==> src/rtl/led_pattern_gen_if.sv <==
`default_nettype none
// ============================================================================
//  Module      : led_pattern_gen_if
//  Description : Control/status bundle for the LED pattern generator.
//                The master loads mode/pattern/duty and watches the LEDs;
//                the slave (the generator) drives the LEDs and the tick.
//  Revision    : 1.0 - initial release
// ============================================================================
interface led_pattern_gen_if #(
    parameter int N_LEDS   = 6,
    parameter int PWM_BITS = 4
) ();
    logic                load_i;
    logic [1:0]          mode_i;
    logic [N_LEDS-1:0]   pattern_i;
    logic [PWM_BITS-1:0] duty_i;
    logic [N_LEDS-1:0]   led_o;
    logic                tick_o;

    modport master (
        output load_i, mode_i, pattern_i, duty_i,
        input  led_o, tick_o
    );

    modport slave (
        input  load_i, mode_i, pattern_i, duty_i,
        output led_o, tick_o
    );
endinterface
`default_nettype wire

==> src/rtl/led_pattern_gen.sv <==
`default_nettype none
// ============================================================================
//  Module      : led_pattern_gen
//  Description : Multi-channel LED driver. A prescaler produces a pattern
//                tick every FREQ clocks; on each tick a binary counter and a
//                bouncing one-hot scanner advance. The loaded mode selects
//                static, count, scan or PWM-dimmed static onto the LEDs.
//  Revision    : 1.0 - initial release
// ============================================================================
module led_pattern_gen #(
    parameter int N_LEDS   = 6,
    parameter int FREQ     = 10,
    parameter int PWM_BITS = 4
) (
    input  wire logic clk_i,
    input  wire logic rstn_i,
    led_pattern_gen_if.slave bus
);

    localparam int                 c_PRESC_W     = (FREQ > 1) ? $clog2(FREQ) : 1;
    localparam logic [c_PRESC_W-1:0] c_PRESC_MAX = c_PRESC_W'(FREQ - 1);
    localparam logic [N_LEDS-1:0]  c_SCAN_INIT   = N_LEDS'(1);

    localparam logic [1:0] c_MODE_STATIC = 2'd0;
    localparam logic [1:0] c_MODE_COUNT  = 2'd1;
    localparam logic [1:0] c_MODE_SCAN   = 2'd2;
    localparam logic [1:0] c_MODE_PWM    = 2'd3;

    logic [1:0]           mode_q,    mode_d;
    logic [N_LEDS-1:0]    pattern_q, pattern_d;
    logic [PWM_BITS-1:0]  duty_q,    duty_d;
    logic [c_PRESC_W-1:0] presc_q,   presc_d;
    logic [N_LEDS-1:0]    cnt_q,     cnt_d;
    logic [N_LEDS-1:0]    scan_q,    scan_d;
    logic                 dir_q,     dir_d;
    logic [PWM_BITS-1:0]  pwm_q,     pwm_d;
    logic [N_LEDS-1:0]    led_q,     led_d;
    logic                 tick_q,    tick_d;

    logic                 w_advance;
    logic                 w_pwm_on;
    logic [N_LEDS-1:0]    w_scan_shift;
    logic                 w_dir_shift;

    // Next scanner position: a single LED cannot move, otherwise shift one
    // step and turn around as soon as an end bit is reached, so the endpoint
    // is shown only once per bounce.
    if (N_LEDS == 1) begin : g_scan_single
        assign w_scan_shift = scan_q;
        assign w_dir_shift  = 1'b1;
    end else begin : g_scan_multi
        assign w_scan_shift = dir_q ? {scan_q[N_LEDS-2:0], 1'b0}
                                    : {1'b0, scan_q[N_LEDS-1:1]};
        assign w_dir_shift  = dir_q ? ~w_scan_shift[N_LEDS-1]
                                    :  w_scan_shift[0];
    end

    // Next-state: prescaler, tick, pattern sources, load override and the
    // output select (which looks at the current registers, giving one edge
    // of latency from any state change to the pins).
    always_comb begin
        mode_d    = mode_q;
        pattern_d = pattern_q;
        duty_d    = duty_q;
        presc_d   = presc_q;
        cnt_d     = cnt_q;
        scan_d    = scan_q;
        dir_d     = dir_q;
        pwm_d     = pwm_q + PWM_BITS'(1);
        led_d     = '0;

        w_advance = (presc_q == c_PRESC_MAX);
        w_pwm_on  = (pwm_q < duty_q);
        tick_d    = w_advance;

        if (w_advance) begin
            presc_d = '0;
            cnt_d   = cnt_q + N_LEDS'(1);
            scan_d  = w_scan_shift;
            dir_d   = w_dir_shift;
        end else begin
            presc_d = presc_q + c_PRESC_W'(1);
        end

        // A load restarts every sequence and swallows a coincident tick.
        if (bus.load_i) begin
            mode_d    = bus.mode_i;
            pattern_d = bus.pattern_i;
            duty_d    = bus.duty_i;
            presc_d   = '0;
            cnt_d     = '0;
            pwm_d     = '0;
            scan_d    = c_SCAN_INIT;
            dir_d     = 1'b1;
            tick_d    = 1'b0;
        end

        case (mode_q)
            c_MODE_STATIC: led_d = pattern_q;
            c_MODE_COUNT:  led_d = cnt_q;
            c_MODE_SCAN:   led_d = scan_q;
            c_MODE_PWM:    led_d = pattern_q & {N_LEDS{w_pwm_on}};
            default:       led_d = '0;
        endcase
    end

    // State register with asynchronous active-low reset.
    always_ff @(posedge clk_i or negedge rstn_i) begin
        if (!rstn_i) begin
            mode_q    <= c_MODE_STATIC;
            pattern_q <= '0;
            duty_q    <= '0;
            presc_q   <= '0;
            cnt_q     <= '0;
            scan_q    <= c_SCAN_INIT;
            dir_q     <= 1'b1;
            pwm_q     <= '0;
            led_q     <= '0;
            tick_q    <= 1'b0;
        end else begin
            mode_q    <= mode_d;
            pattern_q <= pattern_d;
            duty_q    <= duty_d;
            presc_q   <= presc_d;
            cnt_q     <= cnt_d;
            scan_q    <= scan_d;
            dir_q     <= dir_d;
            pwm_q     <= pwm_d;
            led_q     <= led_d;
            tick_q    <= tick_d;
        end
    end

    assign bus.led_o  = led_q;
    assign bus.tick_o = tick_q;

endmodule
`default_nettype wire

==> src/flat_wrapper.sv <==
// flat-port wrapper written by rule: the top's interface ports become plain ports
module led_pattern_gen_flat 
#(
    parameter int N_LEDS   = 6,
    parameter int FREQ     = 10,
    parameter int PWM_BITS = 4
)
  (clk_i, rstn_i, bus_load_i, bus_mode_i, bus_pattern_i, bus_duty_i, bus_led_o, bus_tick_o);
  led_pattern_gen_if #(.N_LEDS(N_LEDS), .PWM_BITS(PWM_BITS)) bus_i ();
  input  wire logic clk_i;
  input  wire logic rstn_i;
  input wire logic [$bits(bus_i.load_i)-1:0] bus_load_i;
  input wire logic [$bits(bus_i.mode_i)-1:0] bus_mode_i;
  input wire logic [$bits(bus_i.pattern_i)-1:0] bus_pattern_i;
  input wire logic [$bits(bus_i.duty_i)-1:0] bus_duty_i;
  output wire logic [$bits(bus_i.led_o)-1:0] bus_led_o;
  output wire logic [$bits(bus_i.tick_o)-1:0] bus_tick_o;
  assign bus_i.load_i = bus_load_i;
  assign bus_i.mode_i = bus_mode_i;
  assign bus_i.pattern_i = bus_pattern_i;
  assign bus_i.duty_i = bus_duty_i;
  assign bus_led_o = bus_i.led_o;
  assign bus_tick_o = bus_i.tick_o;
  led_pattern_gen #(.N_LEDS(N_LEDS), .FREQ(FREQ), .PWM_BITS(PWM_BITS)) u_core (.clk_i(clk_i), .rstn_i(rstn_i), .bus(bus_i));
endmodule
==> config.mk <==
export PLATFORM = asap7
export DESIGN_NAME = led_pattern_gen_flat
export DESIGN_NICKNAME = d
export VERILOG_FILES = /design/src/rtl/led_pattern_gen_if.sv /design/src/rtl/led_pattern_gen.sv /design/src/flat_wrapper.sv
export SDC_FILE = /design/constraint.sdc
export NUM_CORES = 1
export LEC_CHECK = 0
export BUFFER_PORTS_ARGS = -buffer_cell BUFx2_ASAP7_75t_R
export CORE_MARGIN = 1.2
export CORE_UTILIZATION = 45
export CORNER = BC
export DETAILED_ROUTE_END_ITERATION = 16
export PLACE_DENSITY = 0.65
export SYNTH_ARGS = -nofsm -noshare
export SYNTH_HDL_FRONTEND = slang
export SYNTH_SLANG_ARGS = --single-unit
==> constraint.sdc <==
# times in ps, capacitances in fF
create_clock -name clk_i -period 200 [get_ports clk_i]
set_clock_uncertainty 5 [all_clocks]
set_input_delay 20 -clock clk_i [delete_from_list [all_inputs] [get_ports clk_i]]
set_output_delay 20 -clock clk_i [all_outputs]
set_load 5 [all_outputs]
==> run_results.csv, run 1 <==
group,metric,value,unit
timing,max_freq,5680,MHz
timing,worst_slew_pin_slew,75.7,ps
routing,drc_errors,0,
layout,insertedDiodeCount,0,
setup_path,setup.worst_path.class,"register to register",
run_status,outcome,"complete, no violations",
power,power.density_cell_area,14500,nW/µm²
yosys,yosysTopAreaCell,"DFFASRHQNx1_ASAP7_75t_R",
timing,final_min_period_over_clock_period,88.0,%
routing,route.m3.wl,271,µm
die,initial_core_util,46.3,%
die,die_area,114,µm²
timing,final.min_clock_period,176,ps
layout,layout.nets,304,
layout,area_delta_synth_final,21.8,%
global_route,total_congestion_overflow_after_global_routing,0,
yosys,ys_top_cells_by_area,"DFFASRHQNx1_ASAP7_75t_R (49%), AO21x1_ASAP7_75t_R (7.7%), AND2x2_ASAP7_75t_R (7.1%), AO31x2_ASAP7_75t_R (5.3%), INVx1_ASAP7_75t_R (4.8%)",
clocking,insertion_delay,39,ps
yosys,synth-seq-cells,40,
routing,detailed_route_via_count,2032,
clocking,cts.repair_timing.setup_buffer_count,0,
setup_path,r2r-start,"u_core.presc_q[1]$_DFF_PN0_",
die,placementRows,30,
min_path,min-delay-path-class,"input port to async pin",
setup_path,worst_ep_required_time,231,ps
routing,wire_length_per_cell_after_detailed_routing,1.50,µm
clocking,cts_tree,"done",
global_route,grt_pass1_vias,1896,
global_route,grtUsageTotal,5.92,%
yosys,ys_seq_area_share,49.3,%
die,core,66.5,µm²
job,max_cap_violations,0,
clocking,clock_path_buffers,2,
global_route,wire_length_of_the_first_global_routing_pass,851,µm
timing,timing.setup.tns,0,ps
die,ioPinCount,22,
routing,wl_m2,200,µm
placement,io_buffer_count,21,
yosys,yosys_most_used_dff,"DFFASRHQNx1_ASAP7_75t_R",
setup_path,worst-endpoint-arrival,207,ps
timing,finalMaxSlewViolations,0,
clocking,post_cts_hold_buffer_count,17,
yosys,synth.cell_area,30.8,µm²
layout,ratio_of_cells_with_drive_above_1_in_the_final_layout,38.1,%
layout,mostFrequentLayoutCell,"BUFx2_ASAP7_75t_R",
layout,fillCellCount,373,
layout,top_library_cells_by_usage_in_the_layout_fill_and_taps_aside,"BUFx2_ASAP7_75t_R (43), DFFASRHQNx1_ASAP7_75t_R (40), TIEHIx1_ASAP7_75t_R (40)",
clocking,clkSinkCount,40,
setup_path,cp-end-kind,"register",
clocking,post_cts.resized_instances,0,
placement,post-dp-hpwl,381,µm
routing,detail_route_m4_wl,40,µm
yosys,postSynth.asyncResetShare,100,%
timing,unrepaired_setup_endpoints_after_global_routing,"false",
clocking,htree_num_levels,2,
routing,antenna_left,0,
yosys,syn_inst,209,
timing,finalHoldViolations,0,
yosys,synth_cell_type_count,23,
routing,detailedRoute.firstIterationViolations,29,
power,cellLeakagePower,17.6,nW
timing,slew_headroom,76.3,%
layout,postLayoutCoreUtil,56.4,%
global_route,pin_count_of_the_biggest_net_entering_global_routing,24,
clocking,cts_root_buf,"BUFx2_ASAP7_75t_R",
setup_path,worstSetupStartpoint,"u_core.presc_q[1]$_DFF_PN0_",
setup_path,worst_r2r_endpoint,"u_core.cnt_q[5]$_DFFE_PN0P_",
placement,final_weighted_congestion_in_routability_driven_placement,0.506,
routing,vias_per_cell,5.82,
setup_path,ff2ff_path_depth,5,
yosys,synth_warnings,1,
clocking,cts_made_buffers,5,
setup_path,setup.reg_to_reg.worst_slack,24,ps
die,dieWidth,10.7,µm
timing,finalSetupViolCount,0,
setup_path,critPathCapture,"u_core.cnt_q[5]$_DFFE_PN0P_",
routing,total_iterations_of_the_first_detailed_routing_run,3,
setup_path,cp_max_fo,19,
clocking,cts.clk_slew.worst_paths,26,ps
power,vdd.ir_drop.worst,3.43,mV
yosys,synth_largest_type_area_fraction,49.3,%
die,die_h,10.7,µm
setup_path,worst_setup_path_start_kind,"register",
routing,total_length_of_routed_wires,523,µm
yosys,average_cell_area_after_synthesis,0.147,µm²
## logic make-up after synthesis
group,after synthesis,share of synthesized area (%)
other cells,1,0.142
buf+inv,45,7.87
xor+xnor,8,4.17
flops,40,49.3
simple gates,59,17.1
compound gates,56,21.4
## report_power, final
| part | internal, mW | switching [mW] |
|---|---|---|
| sequential | 0.226 | 0.0144 |
| clock | 0.0787 | 0.0931 |
| combinational | 0.0629 | 0.0668 |
## per-stage QoR
step	hold WS [ps]	instance area, µm²	worst slack (ps)	std cells	total power, mW
2_1_floorplan	-10.8	32.5	35.4	248	0.342
3_3_place_gp	26.2	35.5	32.2	325	0.368
3_5_place_dp	26.3	35.5	29.4	325	0.370
4_1_cts	3.25	37.5	25.2	349	0.545
5_1_grt	5.01	37.5	21.6	349	0.559
6_report	5.38	37.5	24.0	349	0.542
## synthesized netlist by cell type, types with 2 or more instances
master / number
DFFASRHQNx1_ASAP7_75t_R: 40
INVx1_ASAP7_75t_R: 34
AO21x1_ASAP7_75t_R: 27
AND2x2_ASAP7_75t_R: 25
NAND2x1_ASAP7_75t_R: 12
OA211x2_ASAP7_75t_R: 12
BUFx2_ASAP7_75t_R: 8
NOR2x1_ASAP7_75t_R: 8
AO31x2_ASAP7_75t_R: 7
OR3x1_ASAP7_75t_R: 5
XOR2x2_ASAP7_75t_R: 5
AND3x1_ASAP7_75t_R: 4
OA21x2_ASAP7_75t_R: 4
OAI21x1_ASAP7_75t_R: 3
OR4x1_ASAP7_75t_R: 3
XNOR2x2_ASAP7_75t_R: 3
AND5x1_ASAP7_75t_R: 2
BUFx6f_ASAP7_75t_R: 2
## layer usage
metal	vias up	track usage [%]	part of all wire, %
M2	1137	12.8	38
M7	-	0	0
M4	16	1.83	7.6
M3	83	12.6	52
M1	796	-	-
M6	0	0	0
M5	0	1.41	2.1
## worst max-delay path, stage by stage, from the launching register on
cell	delay (ps)
DFFASRHQNx1_ASAP7_75t_R	58
INVx2_ASAP7_75t_R	9
OR4x1_ASAP7_75t_R	29
BUFx6f_ASAP7_75t_R	19
OR4x1_ASAP7_75t_R	31
AO21x2_ASAP7_75t_R	19
## state kept, by name, summed over array words and instances, names as in the netlist
signal             cells
u_core.bus.led_o       6
u_core.cnt_q           6
u_core.pattern_q       6
u_core.scan_q          6
u_core.duty_q          4
u_core.presc_q         4
u_core.pwm_q           4
u_core.mode_q          2
u_core.bus.tick_o      1
u_core.dir_q           1
## final cells by class
class                      instances  area, µm²  share of cell area [%]
sequential                        40       15.2                    40.5
clock buffer                       7      0.714                    1.91
timing repair buffer              44       3.41                    9.11
tie                               40       1.75                    4.67
tap                               60       1.75                    4.67
inverter                          35       1.55                    4.12
multi-input combinational        123       13.1                    35.1
## worst min path at each step
| stage | from | endpoint | slack (ps) |
|---|---|---|---|
| 2_1_floorplan | rstn_i | u_core.dir_q$_DFFE_PN1P_ | -11 |
| 3_3_place_gp | rstn_i | u_core.duty_q[0]$_DFFE_PN0P_ | 26 |
| 3_5_place_dp | rstn_i | u_core.duty_q[0]$_DFFE_PN0P_ | 26 |
| 4_1_cts | bus_load_i | u_core.scan_q[5]$_DFFE_PN0P_ | 3 |
| 5_1_grt | rstn_i | u_core.scan_q[0]$_DFFE_PN1P_ | 5 |
| 6_report | rstn_i | u_core.scan_q[0]$_DFFE_PN1P_ | 5 |
Note: power is estimated with default switching activity, not from simulation.
==> run 2: changes to the inputs <==
--- a/config.mk
+++ b/config.mk
@@ -5,6 +5,7 @@
 export SDC_FILE = /design/constraint.sdc
 export NUM_CORES = 1
 export LEC_CHECK = 0
+export ABC_AREA = 1
 export BUFFER_PORTS_ARGS = -buffer_cell BUFx2_ASAP7_75t_R
 export CORE_MARGIN = 1.2
 export CORE_UTILIZATION = 45
==> run_results.csv, run 2 <==
group,metric,value,unit
yosys,yosys-top-cells-count,"DFFASRHQNx1_ASAP7_75t_R (40), NOR2x1_ASAP7_75t_R (36), INVx1_ASAP7_75t_R (27), AO21x1_ASAP7_75t_R (19)",
setup_path,crit_path_max_incr_delay,59,ps
die,core,62.6,µm²
yosys,synth-adder-area-share,0,%
global_route,total_congestion_overflow_after_global_routing,0,
setup_path,cp_max_fo,5,
clocking,post_cts.resized_instances,0,
clocking,post_cts_hold_buffer_count,32,
placement,final_weighted_congestion_in_routability_driven_placement,0.535,
placement,io_buffer_count,21,
yosys,ys_top_cells_by_area,"DFFASRHQNx1_ASAP7_75t_R (52%), NOR2x1_ASAP7_75t_R (11%), AO21x1_ASAP7_75t_R (5.7%), INVx1_ASAP7_75t_R (4.1%), OAI21x1_ASAP7_75t_R (3.6%)",
global_route,use_m2,13.3,%
timing,unrepaired_setup_endpoints_after_global_routing,"false",
layout,fillCellCount,352,
die,ioPinCount,22,
placement,post-dp-hpwl,335,µm
yosys,synth_cell_type_count,24,
clocking,htree_num_levels,2,
global_route,grtUsageTotal,5.71,%
yosys,synth_largest_type_area_fraction,52.2,%
die,placementRows,29,
power,power_switching,0.182,mW
yosys,yosys_most_used_dff,"DFFASRHQNx1_ASAP7_75t_R",
setup_path,setup.worst_path.class,"register to register",
yosys,synth_simple_gate_area_share,19.5,%
timing,finalMaxSlewViolations,0,
global_route,grtUsagem3,10.8,%
timing,max_freq,6170,MHz
routing,antenna_left,0,
setup_path,worst_setup_path_start_kind,"register",
routing,total_length_of_routed_wires,470,µm
layout,area_delta_synth_final,27.7,%
die,initial_core_util,46.4,%
yosys,synth-seq-cells,40,
setup_path,r2r-start,"u_core.cnt_q[0]$_DFFE_PN0P_",
routing,wire_length_per_cell_after_detailed_routing,1.35,µm
setup_path,worst-endpoint-arrival,184,ps
yosys,count_leader_synth,"DFFASRHQNx1_ASAP7_75t_R",
min_path,hold-path-cell-count,4,
routing,drc_errors,0,
setup_path,worst_ep_required_time,222,ps
clocking,clkSinkCount,40,
global_route,grt_busiest_layer,"M2",
routing,detailed_route_via_count,1873,
timing,final.min_clock_period,162,ps
die,die_area,109,µm²
yosys,post_synth_xor_area_fraction,2.76,%
power,power.internal,0.374,mW
layout,ratio_of_cells_with_drive_above_1_in_the_final_layout,32.2,%
timing,slew_headroom,73.8,%
routing,detailedRoute.firstIterationViolations,38,
global_route,pin_count_of_the_biggest_net_entering_global_routing,31,
min_path,worst_hold_path.endpoint,"u_core.pattern_q[0]$_DFFE_PN0P_",
layout,fin_area,37.1,µm²
setup_path,ff2ff_path_depth,4,
setup_path,standard_cell_with_the_maximum_stage_delay_on_the_critical_path,"DFFASRHQNx1_ASAP7_75t_R",
timing,final_min_period_over_clock_period,81.0,%
global_route,grt_util_m4,1.95,%
setup_path,worst_r2r_endpoint,"u_core.cnt_q[3]$_DFFE_PN0P_",
global_route,grt_pass1_vias,1803,
clocking,cts.repair_timing.setup_buffer_count,0,
yosys,average_cell_area_after_synthesis,0.151,µm²
power,pwr-share-clk,37.9,%
clocking,cts_made_buffers,5,
clocking,cts.clk_slew.worst_paths,29,ps
routing,vias_per_cell,5.40,
power,sw_frac_of_total,32.8,%
timing,timing.setup.tns,0,ps
power,cellLeakagePower,16.4,nW
global_route,wire_length_of_the_first_global_routing_pass,814,µm
routing,total_iterations_of_the_first_detailed_routing_run,3,
min_path,hp-start,"bus_pattern_i[0]",
power,power.density_cell_area,15000,nW/µm²
run_status,outcome,"complete, no violations",
power,combinationalPowerShare,19.8,%
job,max_cap_violations,0,
placement,dp_worst_setup_slack,43.4,ps
timing,worst_slew_pin_slew,84.0,ps
timing,worst_slack,38.0,ps
layout,mostFrequentLayoutCell,"BUFx2_ASAP7_75t_R",
power,p_seq_share,42.3,%
power,vdd.ir_drop.worst,5.30,mV
yosys,synth_warnings,1,
clocking,clock_path_buffers,2,
die,dieWidth,10.4,µm
setup_path,cp-end-kind,"register",
layout,insertedDiodeCount,0,
yosys,yosysTopAreaCell,"DFFASRHQNx1_ASAP7_75t_R",
layout,top_library_cells_by_usage_in_the_layout_fill_and_taps_aside,"BUFx2_ASAP7_75t_R (58), DFFASRHQNx1_ASAP7_75t_R (40), TIEHIx1_ASAP7_75t_R (40)",
timing,finalHoldViolations,0,
clocking,cts_root_buf,"BUFx2_ASAP7_75t_R",
clocking,cts_tree,"done",
power,report.power.total,0.557,mW
setup_path,setup.reg_to_reg.worst_slack,38,ps
min_path,min-delay-path-class,"input port to register",
yosys,ys_seq_area_share,52.2,%
yosys,synth.cell_area,29.1,µm²
yosys,syn_inst,192,
placement,placed_area,33.8,µm²
die,die_h,10.4,µm
setup_path,cp_cell_sequence,"NOR2x1 -> AND2x2 -> NAND3x1 -> AND3x1",
yosys,postSynth.asyncResetShare,100,%
clocking,insertion_delay,40,ps
layout,layout.nets,303,
timing,finalSetupViolCount,0,
yosys,synth-compound-area-share,19.2,%
yosys,main_combinational_cell_family_by_area_after_synthesis,"simple AND/OR/NAND/NOR gates",
timing,worst_hold_slack,7.03,ps
## run 2: worst max path at each step
stage                           startpoint                           end  slack (ps)
4_1_cts        u_core.presc_q[1]$_DFF_PN0_  u_core.scan_q[3]$_DFFE_PN0P_          38
2_1_floorplan  u_core.presc_q[1]$_DFF_PN0_   u_core.cnt_q[5]$_DFFE_PN0P_          49
6_report       u_core.cnt_q[0]$_DFFE_PN0P_   u_core.cnt_q[3]$_DFFE_PN0P_          38
3_3_place_gp   u_core.presc_q[1]$_DFF_PN0_  u_core.scan_q[1]$_DFFE_PN0P_          45
5_1_grt        u_core.presc_q[1]$_DFF_PN0_  u_core.scan_q[5]$_DFFE_PN0P_          33
3_5_place_dp   u_core.presc_q[1]$_DFF_PN0_  u_core.scan_q[3]$_DFFE_PN0P_          43
## run 2: cell type report
type	count	area, µm²	share of cell area [%]
flip-flops and latches	40	15.2	40.9
clock inverters	1	0.102	0.275
clock buffers	7	0.831	2.24
well taps	58	1.69	4.56
repair buffers	55	4.10	11.0
multi-input cells	115	12.0	32.5
inverters	31	1.43	3.85
tie cells	40	1.75	4.72
## run 2: through the flow
step | util [%] | std cells
after floorplan | - | 231
after global placement | 54.1 | 307
after detailed placement | 54.1 | 307
after CTS | 59.3 | 347
after global routing | 59.3 | 347
final | 59.3 | 347
## run 2: per-layer routing
layer	wire, µm	vias up	part of all wire (%)
M1	-	758	-
M2	193	1021	41
M7	0	-	0
M6	0	0	0
M5	18	0	3.8
M3	226	76	48
M4	32	18	6.8
## run 2: kinds of logic (layout without fill, tap and decap cells)
| family | count (synthesis) | in the layout |
|---|---|---|
| other | 1 | 40 |
| XOR/XNOR | 5 | 5 |
| buffers and inverters | 36 | 94 |
| flip-flops | 40 | 40 |
| AND/OR/NAND/NOR | 59 | 59 |
| AO/OA/AOI/OAI | 51 | 51 |
## run 2: critical path, delay by kind of cell, from the launching register on
family	cells	cell delay, ps
simple gates	4	85
flops	1	59
## run 2: power groups by stage
stage               logic (mW)  clock network (mW)  registers [mW]
finish                   0.110               0.211           0.235
global route             0.117               0.223           0.237
CTS                      0.111               0.216           0.236
detailed placement      0.0970                   0           0.242
global placement        0.0968                   0           0.242
floorplan               0.0747                   0           0.241
==> run 3: changes to the inputs <==
==> constraint.sdc (replaced) <==
# times in ps, capacitances in fF
create_clock -name clk_i -period 155 [get_ports clk_i]
set_clock_uncertainty 5 [all_clocks]
set_input_delay 15.5 -clock clk_i [delete_from_list [all_inputs] [get_ports clk_i]]
set_output_delay 15.5 -clock clk_i [all_outputs]
set_load 5 [all_outputs]
==> run_results.csv, run 3 (same netlist as run 2, synthesis figures left out) <==
group,metric,value,unit
timing,slew_headroom,85.3,%
placement,dpl.cell_count,318,
global_route,total_congestion_overflow_after_global_routing,0,
clocking,insertion_delay,39,ps
setup_path,cp_max_fo,6,
setup_path,cp-end-kind,"register",
global_route,pin_count_of_the_biggest_net_entering_global_routing,21,
timing,max_freq,6550,MHz
layout,ratio_of_cells_with_drive_above_1_in_the_final_layout,35.2,%
layout,insertedDiodeCount,0,
placement,io_buffer_count,21,
layout,area_delta_synth_final,32.1,%
clocking,clock_path_buffers,2,
routing,vias_per_cell,5.28,
clocking,cts.clk_slew.worst_paths,27,ps
die,ioPinCount,22,
placement,placed_area,34.9,µm²
timing,final_min_period_over_clock_period,98.5,%
timing,finalHoldViolations,0,
global_route,grt_busiest_layer,"M2",
global_route,grt_util_m4,2.10,%
timing,final.min_clock_period,153,ps
layout,mostFrequentLayoutCell,"BUFx2_ASAP7_75t_R",
layout,fin_area,38.4,µm²
min_path,min-delay-path-class,"input port to register",
placement,final_weighted_congestion_in_routability_driven_placement,0.542,
power,vdd.ir_drop.worst,4.73,mV
die,initial_core_util,46.4,%
layout,layout.nets,315,
die,dieWidth,10.4,µm
setup_path,worst_setup_path_start_kind,"register",
clocking,clkSinkCount,40,
setup_path,worst-endpoint-arrival,174,ps
clocking,htree_num_levels,2,
layout,top_library_cells_by_usage_in_the_layout_fill_and_taps_aside,"BUFx2_ASAP7_75t_R (54), DFFASRHQNx1_ASAP7_75t_R (40), TIEHIx1_ASAP7_75t_R (40)",
power,power.density_cell_area,19300,nW/µm²
placement,post-dp-hpwl,348,µm
global_route,grt_pass1_vias,1782,
routing,drc_errors,0,
routing,total_length_of_routed_wires,465,µm
global_route,grtUsagem3,11.3,%
layout,postLayoutCoreUtil,61.3,%
die,die_h,10.4,µm
setup_path,worst_ep_required_time,176,ps
timing,unrepaired_setup_endpoints_after_global_routing,"true",
timing,finalSetupViolCount,0,
die,die_area,109,µm²
die,placementRows,29,
routing,total_iterations_of_the_first_detailed_routing_run,3,
global_route,use_m2,13.1,%
layout,instances_no_fill,359,
clocking,cts_tree,"done",
timing,worst_slew_pin_slew,47.0,ps
routing,wire_length_per_cell_after_detailed_routing,1.30,µm
setup_path,setup.worst_path.class,"register to register",
timing,finalMaxSlewViolations,0,
power,cellLeakagePower,18.0,nW
die,core,62.6,µm²
clocking,cts_root_buf,"BUFx2_ASAP7_75t_R",
run_status,outcome,"complete, no violations",
global_route,wire_length_of_the_first_global_routing_pass,816,µm
routing,detailedRoute.firstIterationViolations,16,
clocking,cts_made_buffers,5,
global_route,grtUsageTotal,5.81,%
routing,detailed_route_via_count,1897,
routing,antenna_left,0,
timing,timing.setup.tns,0,ps
job,max_cap_violations,0,
[run 3: power by group]
group,leakage (nW),switching (mW),internal (mW)
Combinational,12.8,0.0850,0.0680
Clock,0.826,0.126,0.160
Sequential,4.32,0.0166,0.285
[run 3: routing by layer]
layer  vias up  share of wire [%]  routed length, µm
M7           -                  0                  0
M6           0                  0                  0
M5           0                3.4                 16
M4          15                7.1                 33
M3          55                 49                228
M2        1045                 40                188
M1         782                  -                  -
[run 3: through the flow]
step	setup WS, ps	power [mW]	hold slack, ps
after CTS	1.07	0.744	1.47
after floorplan	4.28	0.407	-15.3
final	2.37	0.740	3.36
after detailed placement	4.60	0.445	14.7
after global placement	5.81	0.444	14.8
after global routing	-2.73	0.766	0.979
[run 3: timing repair]
action | in CTS | in global routing
endpoints found under the setup margin | 5 | 16
setup buffers | 1 | 3
hold buffers | 28 | 0
pin swaps | 0 | 2
hold endpoints to repair | 36 | 0
cloned | 0 | 1
gates resized for setup | 0 | 2
[run 3: cell type report]
type,instances,area [µm²]
multi-input cells,115,12.1
tie cells,40,1.75
clock buffers,8,1.01
well taps,58,1.69
repair buffers,66,5.18
flip-flops and latches,40,15.2
inverters,31,1.43
fillers,360,24.2
repair inverters,1,0.0583
[run 3: critical path, stage by stage, from the launching register on]
cell                     delay (ps)
DFFASRHQNx1_ASAP7_75t_R          52
XOR2x2_ASAP7_75t_R               30
NOR2x1_ASAP7_75t_R               10
NAND2x1_ASAP7_75t_R               9
AOI21x1_ASAP7_75t_R              20
OAI21x1_ASAP7_75t_R              13
[run 3: final timing paths]
kind / from / end / slack [ps] / cells past startpoint
hold reg to reg: u_core.pattern_q[4]$_DFFE_PN0P_ / u_core.bus.led_o[4]$_DFF_PN0_ / 33 / 1
min in group asynchronous: rstn_i / u_core.pattern_q[0]$_DFFE_PN0P_ / 4 / 4
max in group asynchronous: rstn_i / u_core.dir_q$_DFFE_PN1P_ / 110 / 4
setup reg to reg: u_core.duty_q[3]$_DFFE_PN0P_ / u_core.bus.led_o[0]$_DFF_PN0_ / 2 / 5
setup / recovery: u_core.duty_q[3]$_DFFE_PN0P_ / u_core.bus.led_o[0]$_DFF_PN0_ / 2 / 5
hold / removal: bus_load_i / u_core.presc_q[2]$_DFF_PN0_ / 3 / 4
